File: src/rtl/uart_rx_pkg.sv
// Purpose: shared constants and helpers for the UART receive datapath.
// Latency: n/a (package only).
// Backpressure: n/a (package only).
// Contents: parity-mode codes, receive FIFO entry layout, data-length clamp.
package uart_rx_pkg;

    // Parity mode codes as seen on cfg_par
    localparam logic [1:0] PAR_EVEN  = 2'b00;
    localparam logic [1:0] PAR_ODD   = 2'b01;
    localparam logic [1:0] PAR_MARK  = 2'b10;
    localparam logic [1:0] PAR_SPACE = 2'b11;

    localparam int MIN_DATA_W = 5;

    // Entry layout: data in [max_data_w-1:0], then perr, ferr, brk above it.
    function automatic int ent_w(input int max_data_w);
        return max_data_w + 3;
    endfunction

    function automatic int ent_perr_bit(input int max_data_w);
        return max_data_w;
    endfunction

    function automatic int ent_ferr_bit(input int max_data_w);
        return max_data_w + 1;
    endfunction

    function automatic int ent_brk_bit(input int max_data_w);
        return max_data_w + 2;
    endfunction

    // Out-of-range lengths fall back to the widest supported frame.
    function automatic logic [3:0] eff_len(input logic [3:0] len, input int max_data_w);
        if (int'(len) >= MIN_DATA_W && int'(len) <= max_data_w) begin
            return len;
        end
        return 4'(max_data_w);
    endfunction

endpackage

File: src/rtl/rx_sync_fifo.sv
// Purpose: generic synchronous first-word-fall-through FIFO (shared with the TX path).
// Latency: push visible on rd_dat one cycle later; pop advances head one cycle later.
// Backpressure: push while full is dropped unless a pop happens in the same cycle; pop while empty ignored.
// Ports: clk, rst (sync, active-high), push/push_dat, pop, flush -> rd_dat (0 when empty), full, empty, count.
module rx_sync_fifo #(
    parameter int WIDTH = 11,
    parameter int DEPTH = 4,
    localparam int AW = $clog2(DEPTH),
    localparam int CW = AW + 1
) (
    input  logic             clk,
    input  logic             rst,
    input  logic             push,
    input  logic [WIDTH-1:0] push_dat,
    input  logic             pop,
    input  logic             flush,
    output logic [WIDTH-1:0] rd_dat,
    output logic             full,
    output logic             empty,
    output logic [CW-1:0]    count
);

    logic [WIDTH-1:0] mem_q [DEPTH];
    logic [AW-1:0]    wr_ptr_q, wr_ptr_d;
    logic [AW-1:0]    rd_ptr_q, rd_ptr_d;
    logic [CW-1:0]    cnt_q, cnt_d;
    logic             do_push, do_pop;

    assign empty = (cnt_q == '0);
    assign full  = (cnt_q == CW'(DEPTH));

    // A pop frees the slot the simultaneous push needs when full.
    assign do_pop  = pop & ~empty;
    assign do_push = push & (~full | do_pop);

    always_comb begin
        wr_ptr_d = wr_ptr_q;
        rd_ptr_d = rd_ptr_q;
        cnt_d    = cnt_q;
        if (flush) begin
            wr_ptr_d = '0;
            rd_ptr_d = '0;
            cnt_d    = '0;
        end else begin
            if (do_push) wr_ptr_d = wr_ptr_q + 1'b1;
            if (do_pop)  rd_ptr_d = rd_ptr_q + 1'b1;
            case ({do_push, do_pop})
                2'b10:   cnt_d = cnt_q + 1'b1;
                2'b01:   cnt_d = cnt_q - 1'b1;
                default: cnt_d = cnt_q;
            endcase
        end
    end

    always_ff @(posedge clk) begin
        if (rst) begin
            wr_ptr_q <= '0;
            rd_ptr_q <= '0;
            cnt_q    <= '0;
        end else begin
            wr_ptr_q <= wr_ptr_d;
            rd_ptr_q <= rd_ptr_d;
            cnt_q    <= cnt_d;
        end
    end

    // Storage needs no reset: reads are masked while empty.
    always_ff @(posedge clk) begin
        if (!rst && !flush && do_push) begin
            mem_q[wr_ptr_q] <= push_dat;
        end
    end

    assign rd_dat = empty ? '0 : mem_q[rd_ptr_q];
    assign count  = cnt_q;

endmodule

File: src/rtl/uart_rx_datapath_fifo.sv
// Purpose: UART receive datapath - shift register, per-frame parity/framing/break checks, receive FIFO.
// Latency: DONE in cycle t makes the checked entry visible on rd_* / RXRDY at t+1.
// Backpressure: frames arriving while the FIFO is full (no pop) are dropped and flagged on sticky OVF.
// Ports: clk, rst, BTU/START/RX/DONE from the RX control FSM; cfg_* frame format;
//        pop/flush/clr from the CPU side; rd_* head entry, RXRDY, full, count, OVF.
module uart_rx_datapath_fifo
    import uart_rx_pkg::*;
#(
    parameter int MAX_DATA_W = 8,
    parameter int FIFO_DEPTH = 4,
    parameter int CNT_W      = $clog2(FIFO_DEPTH) + 1
) (
    input  logic                  clk,
    input  logic                  rst,
    input  logic                  BTU,
    input  logic                  START,
    input  logic                  RX,
    input  logic                  DONE,
    input  logic [3:0]            cfg_len,
    input  logic                  cfg_pen,
    input  logic [1:0]            cfg_par,
    input  logic                  cfg_stop2,
    input  logic                  pop,
    input  logic                  flush,
    input  logic                  clr,
    output logic [MAX_DATA_W-1:0] rd_data,
    output logic                  rd_perr,
    output logic                  rd_ferr,
    output logic                  rd_brk,
    output logic                  RXRDY,
    output logic                  full,
    output logic [CNT_W-1:0]      count,
    output logic                  OVF
);

    localparam int SR_W     = MAX_DATA_W + 3;
    localparam int ENT_W    = ent_w(MAX_DATA_W);
    localparam int PERR_BIT = ent_perr_bit(MAX_DATA_W);
    localparam int FERR_BIT = ent_ferr_bit(MAX_DATA_W);
    localparam int BRK_BIT  = ent_brk_bit(MAX_DATA_W);

    logic [SR_W-1:0]       sr_q, sr_d;
    logic                  ovf_q, ovf_d;

    logic [3:0]            len_eff;
    logic [3:0]            frame_n;
    logic [3:0]            stop_a_idx;
    logic [SR_W-1:0]       frame;
    logic [MAX_DATA_W-1:0] data;
    logic                  par_bit, exp_par, stop_a, stop_b, any_one;
    logic                  perr, ferr, brk;

    logic [ENT_W-1:0]      push_ent, rd_ent;
    logic                  fifo_full, fifo_empty;

    // New bits enter at the MSB, so the last N received bits sit in the top N positions.
    assign sr_d = (BTU & ~START) ? {RX, sr_q[SR_W-1:1]} : sr_q;

    always_comb begin
        len_eff    = eff_len(cfg_len, MAX_DATA_W);
        frame_n    = len_eff + {3'b000, cfg_pen} + 4'd1 + {3'b000, cfg_stop2};
        stop_a_idx = len_eff + {3'b000, cfg_pen};
        // Right-align the frame so the first-received bit lands at bit 0.
        frame      = sr_q >> (4'(SR_W) - frame_n);

        data = '0;
        for (int i = 0; i < MAX_DATA_W; i++) begin
            if (i < int'(len_eff)) data[i] = frame[i];
        end

        // Variable-position bit picks done by loop to keep index widths independent of SR_W.
        par_bit = 1'b0;
        stop_a  = 1'b0;
        stop_b  = 1'b0;
        any_one = 1'b0;
        for (int i = 0; i < SR_W; i++) begin
            if (i == int'(len_eff))        par_bit = frame[i];
            if (i == int'(stop_a_idx))     stop_a  = frame[i];
            if (i == int'(stop_a_idx) + 1) stop_b  = frame[i];
            if (i < int'(frame_n))         any_one = any_one | frame[i];
        end

        case (cfg_par)
            PAR_EVEN:  exp_par = ^data;
            PAR_ODD:   exp_par = ~^data;
            PAR_MARK:  exp_par = 1'b1;
            PAR_SPACE: exp_par = 1'b0;
            default:   exp_par = 1'b0;
        endcase

        perr = cfg_pen & (par_bit != exp_par);
        brk  = ~any_one;
        ferr = ~stop_a | (cfg_stop2 & ~stop_b) | brk;
    end

    assign push_ent = {brk, ferr, perr, data};

    rx_sync_fifo #(
        .WIDTH (ENT_W),
        .DEPTH (FIFO_DEPTH)
    ) u_fifo (
        .clk      (clk),
        .rst      (rst),
        .push     (DONE),
        .push_dat (push_ent),
        .pop      (pop),
        .flush    (flush),
        .rd_dat   (rd_ent),
        .full     (fifo_full),
        .empty    (fifo_empty),
        .count    (count)
    );

    // Drop is only a loss when no pop makes room and no flush discards the frame anyway.
    always_comb begin
        ovf_d = ovf_q;
        if (clr) ovf_d = 1'b0;
        if (DONE & fifo_full & ~pop & ~flush) ovf_d = 1'b1;
    end

    always_ff @(posedge clk) begin
        if (rst) begin
            sr_q  <= '0;
            ovf_q <= 1'b0;
        end else begin
            sr_q  <= sr_d;
            ovf_q <= ovf_d;
        end
    end

    assign rd_data = rd_ent[MAX_DATA_W-1:0];
    assign rd_perr = rd_ent[PERR_BIT];
    assign rd_ferr = rd_ent[FERR_BIT];
    assign rd_brk  = rd_ent[BRK_BIT];
    assign RXRDY   = ~fifo_empty;
    assign full    = fifo_full;
    assign OVF     = ovf_q;

endmodule

File: config.mk
export PLATFORM = ihp-sg13g2
export DESIGN_NAME = uart_rx_datapath_fifo
export DESIGN_NICKNAME = d
export VERILOG_FILES = /design/src/rtl/uart_rx_pkg.sv /design/src/rtl/rx_sync_fifo.sv /design/src/rtl/uart_rx_datapath_fifo.sv
export SDC_FILE = /design/constraint.sdc
export NUM_CORES = 1
export LEC_CHECK = 0
export ABC_AREA = 1
export ABC_CLOCK_PERIOD_IN_PS = 3110
export BUFFER_PORTS_ARGS = -buffer_cell sg13g2_buf_2
export CORE_MARGIN = 18
export CORE_UTILIZATION = 50
export DETAILED_ROUTE_END_ITERATION = 6
export PLACE_DENSITY = 0.78
export SLEW_MARGIN = 10
export SYNTH_ARGS = -nofsm -noshare
export SYNTH_HDL_FRONTEND = slang
export SYNTH_SLANG_ARGS = --single-unit
File: constraint.sdc
create_clock -name clk -period 3.11 [get_ports clk]
set_input_delay 0.622 -clock clk [delete_from_list [all_inputs] [get_ports clk]]
set_output_delay 0.622 -clock clk [all_outputs]
set_load 0.01 [all_outputs]
File: ihp-sg13g2_excerpts/config.mk
# Excerpt of ihp-sg13g2/config.mk
# The design's config.mk overrides what is set with ?=.
export DONT_USE_CELLS += \
sg13g2_lgcp_1 \
sg13g2_sighold \
sg13g2_slgcp_1 \
sg13g2_dfrbp_2
export IO_PLACER_V ?= Metal2
export IO_PLACER_H ?= Metal3
export MIN_ROUTING_LAYER    ?= Metal2
export MAX_ROUTING_LAYER    ?= Metal5
File: ihp-sg13g2_excerpts/tech.lef
# Excerpt of ihp-sg13g2/lef/sg13g2_tech.lef
LAYER Metal1
  TYPE ROUTING ;
  DIRECTION HORIZONTAL ;
  PITCH 0.42 ;
  WIDTH 0.16 ;
END Metal1
LAYER Metal2
  TYPE ROUTING ;
  DIRECTION VERTICAL ;
  PITCH 0.48 ;
  WIDTH 0.20 ;
END Metal2
LAYER Metal3
  TYPE ROUTING ;
  DIRECTION HORIZONTAL ;
  PITCH 0.42 ;
  WIDTH 0.20 ;
END Metal3
LAYER Metal4
  TYPE ROUTING ;
  DIRECTION VERTICAL ;
  PITCH 0.48 ;
  WIDTH 0.20 ;
END Metal4
LAYER Metal5
  TYPE ROUTING ;
  DIRECTION HORIZONTAL ;
  PITCH 0.42 ;
  WIDTH 0.20 ;
END Metal5
# Excerpt of ihp-sg13g2/lef/sg13g2_stdcell.lef
SITE CoreSite
  CLASS CORE ;
  SIZE 0.48 BY 3.78 ;
END CoreSite
File: ihp-sg13g2_excerpts/setRC.tcl
# Excerpt of ihp-sg13g2/setRC.tcl
# Resistance in kohm and capacitance in pF, per um of wire. Final timing uses extracted values instead.
set_layer_rc -layer Metal2 -resistance 2.53519E-03 -capacitance 1.69121E-04
set_layer_rc -layer Metal3 -resistance 1.54329E-03 -capacitance 1.82832E-04
set_layer_rc -layer Metal4 -resistance 6.31424E-04 -capacitance 1.66454E-04
set_layer_rc -layer Metal5 -resistance 6.84051E-04 -capacitance 8.57431E-05
set_wire_rc -signal -resistance 2.07259E-03 -capacitance 1.73072E-04
set_wire_rc -clock -resistance 2.48603E-03 -capacitance 1.44812E-04
File: ihp-sg13g2_excerpts/cells.lib
/* An excerpt, not the whole library; the values are those that the flow read. Cells: for some kinds
   of gate, the type with the most instances after synthesis. Some cells of the worst setup path
   after synthesis are included. Some of that path's arcs have their delay table, with only the
   index points near the path's slews and loads. Where several tables fit an arc's edges, the
   slowest sets its delay; tables that set no delay on this path are left out. Further tables are
   examples, with their first few index points only. Everything else is left out. */
/* ihp-sg13g2/lib/sg13g2_stdcell_typ_1p20V_25C.lib */
library (sg13g2_stdcell_typ_1p20V_25C) {
  delay_model : table_lookup;
  capacitive_load_unit (1,pf);
  leakage_power_unit : "1pW";
  time_unit : "1ns";
  voltage_unit : "1V";
  nom_temperature : 25;
  nom_voltage : 1.2;
  operating_conditions (sg13g2_stdcell_typ_1p20V_25C) {
    process : 1;
    temperature : 25;
    voltage : 1.2;
  }
  lu_table_template (TIMING_DELAY_7x7ds1) {
    variable_1 : input_net_transition;
    variable_2 : total_output_net_capacitance;
  }
  power_lut_template (passive_POWER_7x1ds1) {
    variable_1 : input_transition_time;
  }
  cell (sg13g2_a21o_2) {
    area : 14.5152;
    pin (X) {
      direction : "output";
      function : "((A1*A2)+B1)";
      max_capacitance : 0.6;
      timing () {
        related_pin : "A1";
        timing_sense : positive_unate;
        timing_type : combinational;
        when : "!B1";
        cell_rise (TIMING_DELAY_7x7ds1) {
          index_1 ("0.0186, 0.0966");
          index_2 ("0.001, 0.0468");
          values ( \
            "0.086373, 0.163742", \
            "0.124011, 0.201969" \
          );
        }
      }
    }
    pin (A1) {
      direction : "input";
      capacitance : 0.00289873;
    }
    pin (A2) {
      direction : "input";
      capacitance : 0.00289238;
    }
    pin (B1) {
      direction : "input";
      capacitance : 0.00274853;
    }
  }
  cell (sg13g2_a21oi_1) {
    area : 9.072;
    cell_leakage_power : 114.477;
    pin (Y) {
      direction : "output";
      function : "!((A1*A2)+B1)";
      max_capacitance : 0.3;
    }
    pin (A1) {
      direction : "input";
      capacitance : 0.00301392;
    }
    pin (A2) {
      direction : "input";
      capacitance : 0.00304949;
    }
    pin (B1) {
      direction : "input";
      capacitance : 0.00287829;
    }
  }
  cell (sg13g2_buf_8) {
    area : 23.5872;
    pin (X) {
      direction : "output";
      function : "A";
      max_capacitance : 2.4;
      timing () {
        related_pin : "A";
        timing_sense : positive_unate;
        timing_type : combinational;
        cell_rise (TIMING_DELAY_7x7ds1) {
          index_1 ("0.174, 0.3294");
          index_2 ("0.001, 0.1872");
          values ( \
            "0.118276, 0.194256", \
            "0.153844, 0.234287" \
          );
        }
      }
    }
    pin (A) {
      direction : "input";
      capacitance : 0.00856578;
    }
  }
  cell (sg13g2_dfrbpq_1) {
    area : 48.9888;
    cell_leakage_power : 510.516;
    pin (Q) {
      direction : "output";
      function : "IQ";
      max_capacitance : 0.3;
    }
    pin (CLK) {
      direction : "input";
      capacitance : 0.00276968;
      internal_power () {
        rise_power (passive_POWER_7x1ds1) {
          index_1 ("0.0186, 0.0966, 0.174");
          values ( \
            "0.0110468, 0.0106605, 0.0106869" \
          );
        }
      }
    }
    pin (D) {
      direction : "input";
      capacitance : 0.00141962;
    }
    pin (RESET_B) {
      direction : "input";
      capacitance : 0.00508666;
    }
    ff (IQ,IQN) {
      clear : "RESET_B'";
      clocked_on : "CLK";
      next_state : "D";
    }
  }
  cell (sg13g2_inv_1) {
    area : 5.4432;
    cell_leakage_power : 63.0032;
    pin (Y) {
      direction : "output";
      function : "!(A)";
      max_capacitance : 0.3;
    }
    pin (A) {
      direction : "input";
      capacitance : 0.00286745;
    }
  }
  cell (sg13g2_inv_4) {
    area : 10.8864;
    pin (Y) {
      direction : "output";
      function : "!(A)";
      max_capacitance : 1.2;
      timing () {
        related_pin : "A";
        timing_sense : negative_unate;
        timing_type : combinational;
        cell_rise (TIMING_DELAY_7x7ds1) {
          index_1 ("0.0186, 0.0966, 0.174");
          index_2 ("0.001, 0.0936");
          values ( \
            "0.01671, 0.0844096", \
            "0.031066, 0.126824", \
            "0.0379709, 0.16034" \
          );
        }
      }
    }
    pin (A) {
      direction : "input";
      capacitance : 0.0112211;
    }
  }
  cell (sg13g2_nand2_1) {
    area : 7.2576;
    cell_leakage_power : 81.2456;
    pin (Y) {
      direction : "output";
      function : "!(A*B)";
      max_capacitance : 0.3;
    }
    pin (A) {
      direction : "input";
      capacitance : 0.00288593;
    }
    pin (B) {
      direction : "input";
      capacitance : 0.00297812;
    }
  }
  cell (sg13g2_nand2_2) {
    area : 10.8864;
    pin (Y) {
      direction : "output";
      function : "!(A*B)";
      max_capacitance : 0.6;
      timing () {
        related_pin : "A";
        timing_sense : negative_unate;
        timing_type : combinational;
        cell_fall (TIMING_DELAY_7x7ds1) {
          index_1 ("0.0186, 0.0966, 0.174");
          index_2 ("0.001, 0.0468");
          values ( \
            "0.027759, 0.128487", \
            "0.0486642, 0.169885", \
            "0.0604594, 0.205843" \
          );
        }
      }
    }
    pin (A) {
      direction : "input";
      capacitance : 0.00559162;
    }
    pin (B) {
      direction : "input";
      capacitance : 0.00571313;
    }
  }
  cell (sg13g2_nor2_1) {
    area : 7.2576;
    cell_leakage_power : 82.9235;
    pin (Y) {
      direction : "output";
      function : "!(A+B)";
      max_capacitance : 0.3;
    }
    pin (A) {
      direction : "input";
      capacitance : 0.00304068;
    }
    pin (B) {
      direction : "input";
      capacitance : 0.00291906;
    }
  }
  cell (sg13g2_nor2_2) {
    area : 10.8864;
    pin (Y) {
      direction : "output";
      function : "!(A+B)";
      max_capacitance : 0.3;
      timing () {
        related_pin : "B";
        timing_sense : negative_unate;
        timing_type : combinational;
        cell_rise (TIMING_DELAY_7x7ds1) {
          index_1 ("0.0966, 0.174");
          index_2 ("0.001, 0.0234");
          values ( \
            "0.0515849, 0.133242", \
            "0.062146, 0.161613" \
          );
        }
      }
    }
    pin (A) {
      direction : "input";
      capacitance : 0.00580332;
    }
    pin (B) {
      direction : "input";
      capacitance : 0.00560432;
    }
  }
  cell (sg13g2_xnor2_1) {
    area : 14.5152;
    pin (Y) {
      direction : "output";
      function : "!(A^B)";
      max_capacitance : 0.3;
      timing () {
        related_pin : "B";
        timing_sense : non_unate;
        timing_type : combinational;
        cell_rise (TIMING_DELAY_7x7ds1) {
          index_1 ("0.174, 0.3294");
          index_2 ("0.001, 0.0234");
          values ( \
            "0.0931871, 0.250497", \
            "0.117208, 0.310498" \
          );
        }
      }
    }
    pin (A) {
      direction : "input";
      capacitance : 0.00562179;
    }
    pin (B) {
      direction : "input";
      capacitance : 0.00508831;
    }
  }
}
; ---- The excerpt's cells in the synthesized netlist
[synth_cells_by_type]
columns = lib_cell, n, area_um2
row1 = nand2_1, 86, 624.2
row2 = a21oi_1, 83, 753.0
row3 = dfrbpq_1, 65, 3184.3
row4 = inv_1, 54, 293.9
row5 = nor2_1, 53, 384.7
row6 = nand2_2, 17, 185.1
row7 = xnor2_1, 5, 72.6
row8 = nor2_2, 3, 32.7
row9 = buf_8, 1, 23.6
row10 = a21o_2, 1, 14.5
row11 = inv_4, 1, 10.9
row12 = types not in the excerpt (19), 160, 1485.8
row13 = all cells, 529, 7065.1

; ---- Worst setup path after synthesis, arc by arc
; Ideal clock, no wire load.
[synth_path_start]
path_type = in2reg
port_arrival_ns = 0.6220
[synth_arcs]
columns = lib_cell, pins, edges, input_slew_ns, fanout, load_pF, arc_delay_ns, t_out_ns
row1 = inv_4, A to Y, fall to rise, 0.0000, 3, 0.0084, 0.0181, 0.6401
row2 = nand3_1, A to Y, rise to fall, 0.0130, 4, 0.0166, 0.1366, 0.7767
row3 = nor2_2, B to Y, fall to rise, 0.1568, 3, 0.0095, 0.0960, 0.8727
row4 = nand2_1, A to Y, rise to fall, 0.0797, 1, 0.0031, 0.0583, 0.9310
row5 = o21ai_1, B1 to Y, fall to rise, 0.0418, 4, 0.0167, 0.0920, 1.0229
row6 = xnor2_1, B to Y, rise to rise, 0.2002, 5, 0.0211, 0.2438, 1.2667
row7 = buf_8, A to X, rise to rise, 0.2199, 10, 0.0363, 0.1434, 1.4101
row8 = a21o_2, A1 to X, rise to rise, 0.0402, 4, 0.0124, 0.1161, 1.5262
row9 = nand3_1, B to Y, rise to fall, 0.0456, 1, 0.0036, 0.0780, 1.6042
row10 = buf_4, A to X, fall to fall, 0.0648, 6, 0.0207, 0.0984, 1.7026
row11 = nand2_2, A to Y, fall to rise, 0.0322, 1, 0.0057, 0.0309, 1.7335
row12 = nand2b_2, B to Y, rise to fall, 0.0402, 1, 0.0055, 0.0438, 1.7773
row13 = nand2_2, B to Y, fall to rise, 0.0334, 1, 0.0060, 0.0367, 1.8140
row14 = nand2_2, B to Y, rise to fall, 0.0282, 2, 0.0110, 0.0585, 1.8725
row15 = nand2_2, A to Y, fall to rise, 0.0482, 1, 0.0057, 0.0352, 1.9077
row16 = nand2_2, A to Y, rise to fall, 0.0308, 2, 0.0060, 0.0423, 1.9500
row17 = o21ai_1, A2 to Y, fall to rise, 0.0327, 4, 0.0124, 0.1448, 2.0948
row18 = nand3_1, C to Y, rise to fall, 0.1577, 1, 0.0028, 0.1085, 2.2034
row19 = nand2_1, A to Y, fall to rise, 0.0664, 1, 0.0014, 0.0370, 2.2404
[synth_capture]
t_arrival_ns = 2.2404
required_time_ns = 2.9922
path_slack_ns = 0.7519

==> flow_summary_export.csv <==
group,metric,value,unit
outcome,status,"complete, but fails checks",
outcome,violations,"fanout limit",
setup_path,r2r-end,"u_fifo.mem_q[3][9]",
synth,synth-compound-area-share,16.18,%
timing,fanout_violations,1,
routing,vias_per_cell,5.492,
floorplan,tap_cells,0,
routing,detail-route-antenna-nets,0,
synth,synth.area.top_cells,"dfrbpq_1 (45%), a21oi_1 (11%), nand2_1 (8.8%), nor2_1 (5.4%), nand3_1 (5.3%)",
routing,num_vias,3625,
setup_path,r2r_cells,12,
setup_path,rrSetupSlack,1.35,ns
cells_and_area,fin_nets,664,
floorplan,ios,34,
place,post-place-cells,628,
global_route,metal2_usage,21.22,%
global_route,grt_overflow,0,
timing,finalCriticalPeriod,2.638,ns
synth,ys_warn_count,1,
floorplan,initial_utilization,50.86,%
global_route,grt_pass1_wl,21490,um
synth,syn_inst,529,
clock_network,cts_tree,"done",
floorplan,row_count,31,
hold_path,min_path_type,"flop to flop",
clock_network,clk_pin_slew_worst_paths,0.03,ns
hold_path,worstHoldPathCells,2,
synth,syn_avg_cell_area,13.36,um2
routing,drtIter0Drc,269,
global_route,grt_use_metal4,0,%
setup_path,worstPathArrival,2.85,ns
global_route,grt_usage,7.752,%
setup_path,endpoint,"u_fifo.mem_q[0][8]",
job,drv_cap,0,
timing,slew_headroom,77.35,%
global_route,grt_pass1_vias,3643,
cells_and_area,syn2layout_area_growth,17.21,%
floorplan,die_area,23980,um2
timing,setup-violations-final,0,
synth,yosys.area_share.simple,28.89,%
place,dp_hpwl,10050,um
setup_path,r2r-start,"u_fifo.count[0]",
global_route,top_usage_layer,"Metal2",
setup_path,crit_fanout,8,
synth,yosys_most_used_dff,"dfrbpq_1",
synth,ys_types,30,
timing,clock_skew,0.003790,ns
synth,ys_ff_latch,65,
power,power_leakage,384.2,nW
clock_network,cts_sinks,65,
power,ir_worst_vdd,0.002873,V
synth,netlist_top_cells_count,"nand2_1 (86), a21oi_1 (83), dfrbpq_1 (65), inv_1 (54), nor2_1 (53)",
routing,routedWlPerCell,19.29,um
routing,wl,12730,um
floorplan,die_height,154.9,um
synth,yosysSeqAreaShare,45.07,%
global_route,grt_max_degree,17,
cells_and_area,instances_no_fill,660,
power,p_per_area,277.4,nW/um2
cells_and_area,antennaDiodeCount,0,
clock_network,cts-buffers-inserted,17,
clock_network,clk_latency,0.33,ns
setup_path,crit_start,"cfg_len[3]",
clock_network,hold_buffers,0,
timing,rsz0062_at_grt,"no",
clock_network,post_cts_resized,0,
clock_network,cts_setup_buffers,0,
setup_path,worstSetupPathType,"input pin to flop",
setup_path,crit_required,3.32,ns
place,gp_congestion,0.4890,
clock_network,cts_max_level,4,
global_route,antenna_found_initial,0,
synth,synth_top_cell_by_area,"dfrbpq_1",
setup_path,start_kind,"input pin",
place,io_buffers,33,
timing,tightest_slew,0.5679,ns
timing,setup-tns-final,0,ns
cells_and_area,drive_gt1_share,11.21,%
timing,fmax,379.1,MHz
clock_network,cts_root_buf,"buf_4",
timing,hold_violations,0,
global_route,grtUsagemetal3,11.02,%
synth,syn_area,7065,um2
floorplan,core,13890,um2
synth,synth.most_common_cell,"nand2_1",
clock_network,cts_buffer_depth,2,
synth,synthXorXnorAreaFrac,1.644,%
timing,final_max_slew_viol_count,0,
synth,yosysTopAreaCellShare,45.07,%
routing,drt_pass1_iterations,4,
cells_and_area,final_util,59.61,%
routing,drc,0,
synth,synth_mux_area_share,0.5136,%
timing,period_share,84.83,%
synth,synth_comb_area_leader,"simple AND/OR/NAND/NOR gates",
setup_path,end_kind,"flop",
floorplan,die_x,154.9,um
[stage by stage]
| stage | area (um2) | hold WS, ns | power (mW) | setup slack [ns] |
|---|---|---|---|---|
| after detailed placement | 7807 | 0.2907 | 1.651 | 0.1724 |
| after floorplan | 7530 | 0.2695 | 1.567 | 0.7519 |
| after global routing | 8281 | 0.3145 | 2.410 | 0.2640 |
| after CTS | 8281 | 0.3012 | 2.309 | 0.5113 |
| final | 8281 | 0.3018 | 2.297 | 0.4719 |
| after global placement | 7807 | 0.2868 | 1.634 | 0.3513 |
[how the worst min path moves through the flow]
stage | start | to | slack, ns
floorplan | u_fifo.mem_q[0][8] | u_fifo.mem_q[0][8] | 0.27
global placement | u_fifo.mem_q[0][8] | u_fifo.mem_q[0][8] | 0.29
detailed placement | u_fifo.mem_q[3][8] | u_fifo.mem_q[3][8] | 0.29
CTS | u_fifo.mem_q[3][8] | u_fifo.mem_q[3][8] | 0.30
global route | u_fifo.mem_q[0][1] | u_fifo.mem_q[0][1] | 0.31
finish | u_fifo.mem_q[1][7] | u_fifo.mem_q[1][7] | 0.30
[per-layer routing]
layer   vias up  wire, um
Metal3       89      5096
Metal4        0       528
Metal5        -         0
Metal1     1958         -
Metal2     1578      7109
[flip-flops by register name, summed over array words and instances, names as in the netlist, named ones only]
| name | count |
|---|---|
| u_fifo.rd_ptr_q | 2 |
| u_fifo.mem_q | 44 |
| u_fifo.count | 3 |
| OVF | 1 |
| sr_q | 11 |
| u_fifo.wr_ptr_q | 2 |
[where the power goes]
group	switching, mW	internal (mW)	total [mW]
clock	0.251	0.402	0.654
combinational	0.202	0.130	0.332
sequential	0.0378	1.27	1.31
total	0.491	1.81	2.30
[cells by family after synthesis]
family / Yosys count
buffers and inverters: 82
multiplexers: 2
AO/OA/AOI/OAI: 124
AND/OR/NAND/NOR: 247
flip-flops: 65
XOR/XNOR: 8
other: 1
[cell type report]
cell class / instances / area [um2]
clock inverter: 15 / 81.65
inverter: 56 / 312.1
tie: 65 / 471.7
timing repair buffer: 61 / 502.6
multi-input combinational: 381 / 3337
sequential: 65 / 3184
fill: 787 / 5612
clock buffer: 17 / 391.9
[cell usage in the layout, fill, tap and decap left out, drive strengths merged, types with 2 or more instances in the layout]
cell / n
nand3: 41
mux2: 2
tiehi: 65
nand2: 103
nor2b: 9
nand2b: 21
a22oi: 4
inv: 71
a21oi: 83
o21ai: 35
buf: 78
nor4: 2
dfrbpq: 65
xor2: 3
nand4: 2
xnor2: 5
nor3: 11
nor2: 56
[worst max-delay path, stage by stage]
cell and delay (ns):
buf_2 0.07, inv_4 0.03, nand3_1 0.17, nor2_2 0.12, nand2_1 0.07, o21ai_1 0.11, xnor2_1 0.32, buf_1 0.23
nand2_1 0.11, nand3_1 0.06, nand3_1 0.21, nand2b_1 0.08, nand2_1 0.08, nand2_2 0.04, nand2_2 0.06, nand2_2 0.04
nand2_2 0.05, o21ai_1 0.20, nand3_1 0.13, nand2_1 0.05
Power figures use the tool's default switching activity.
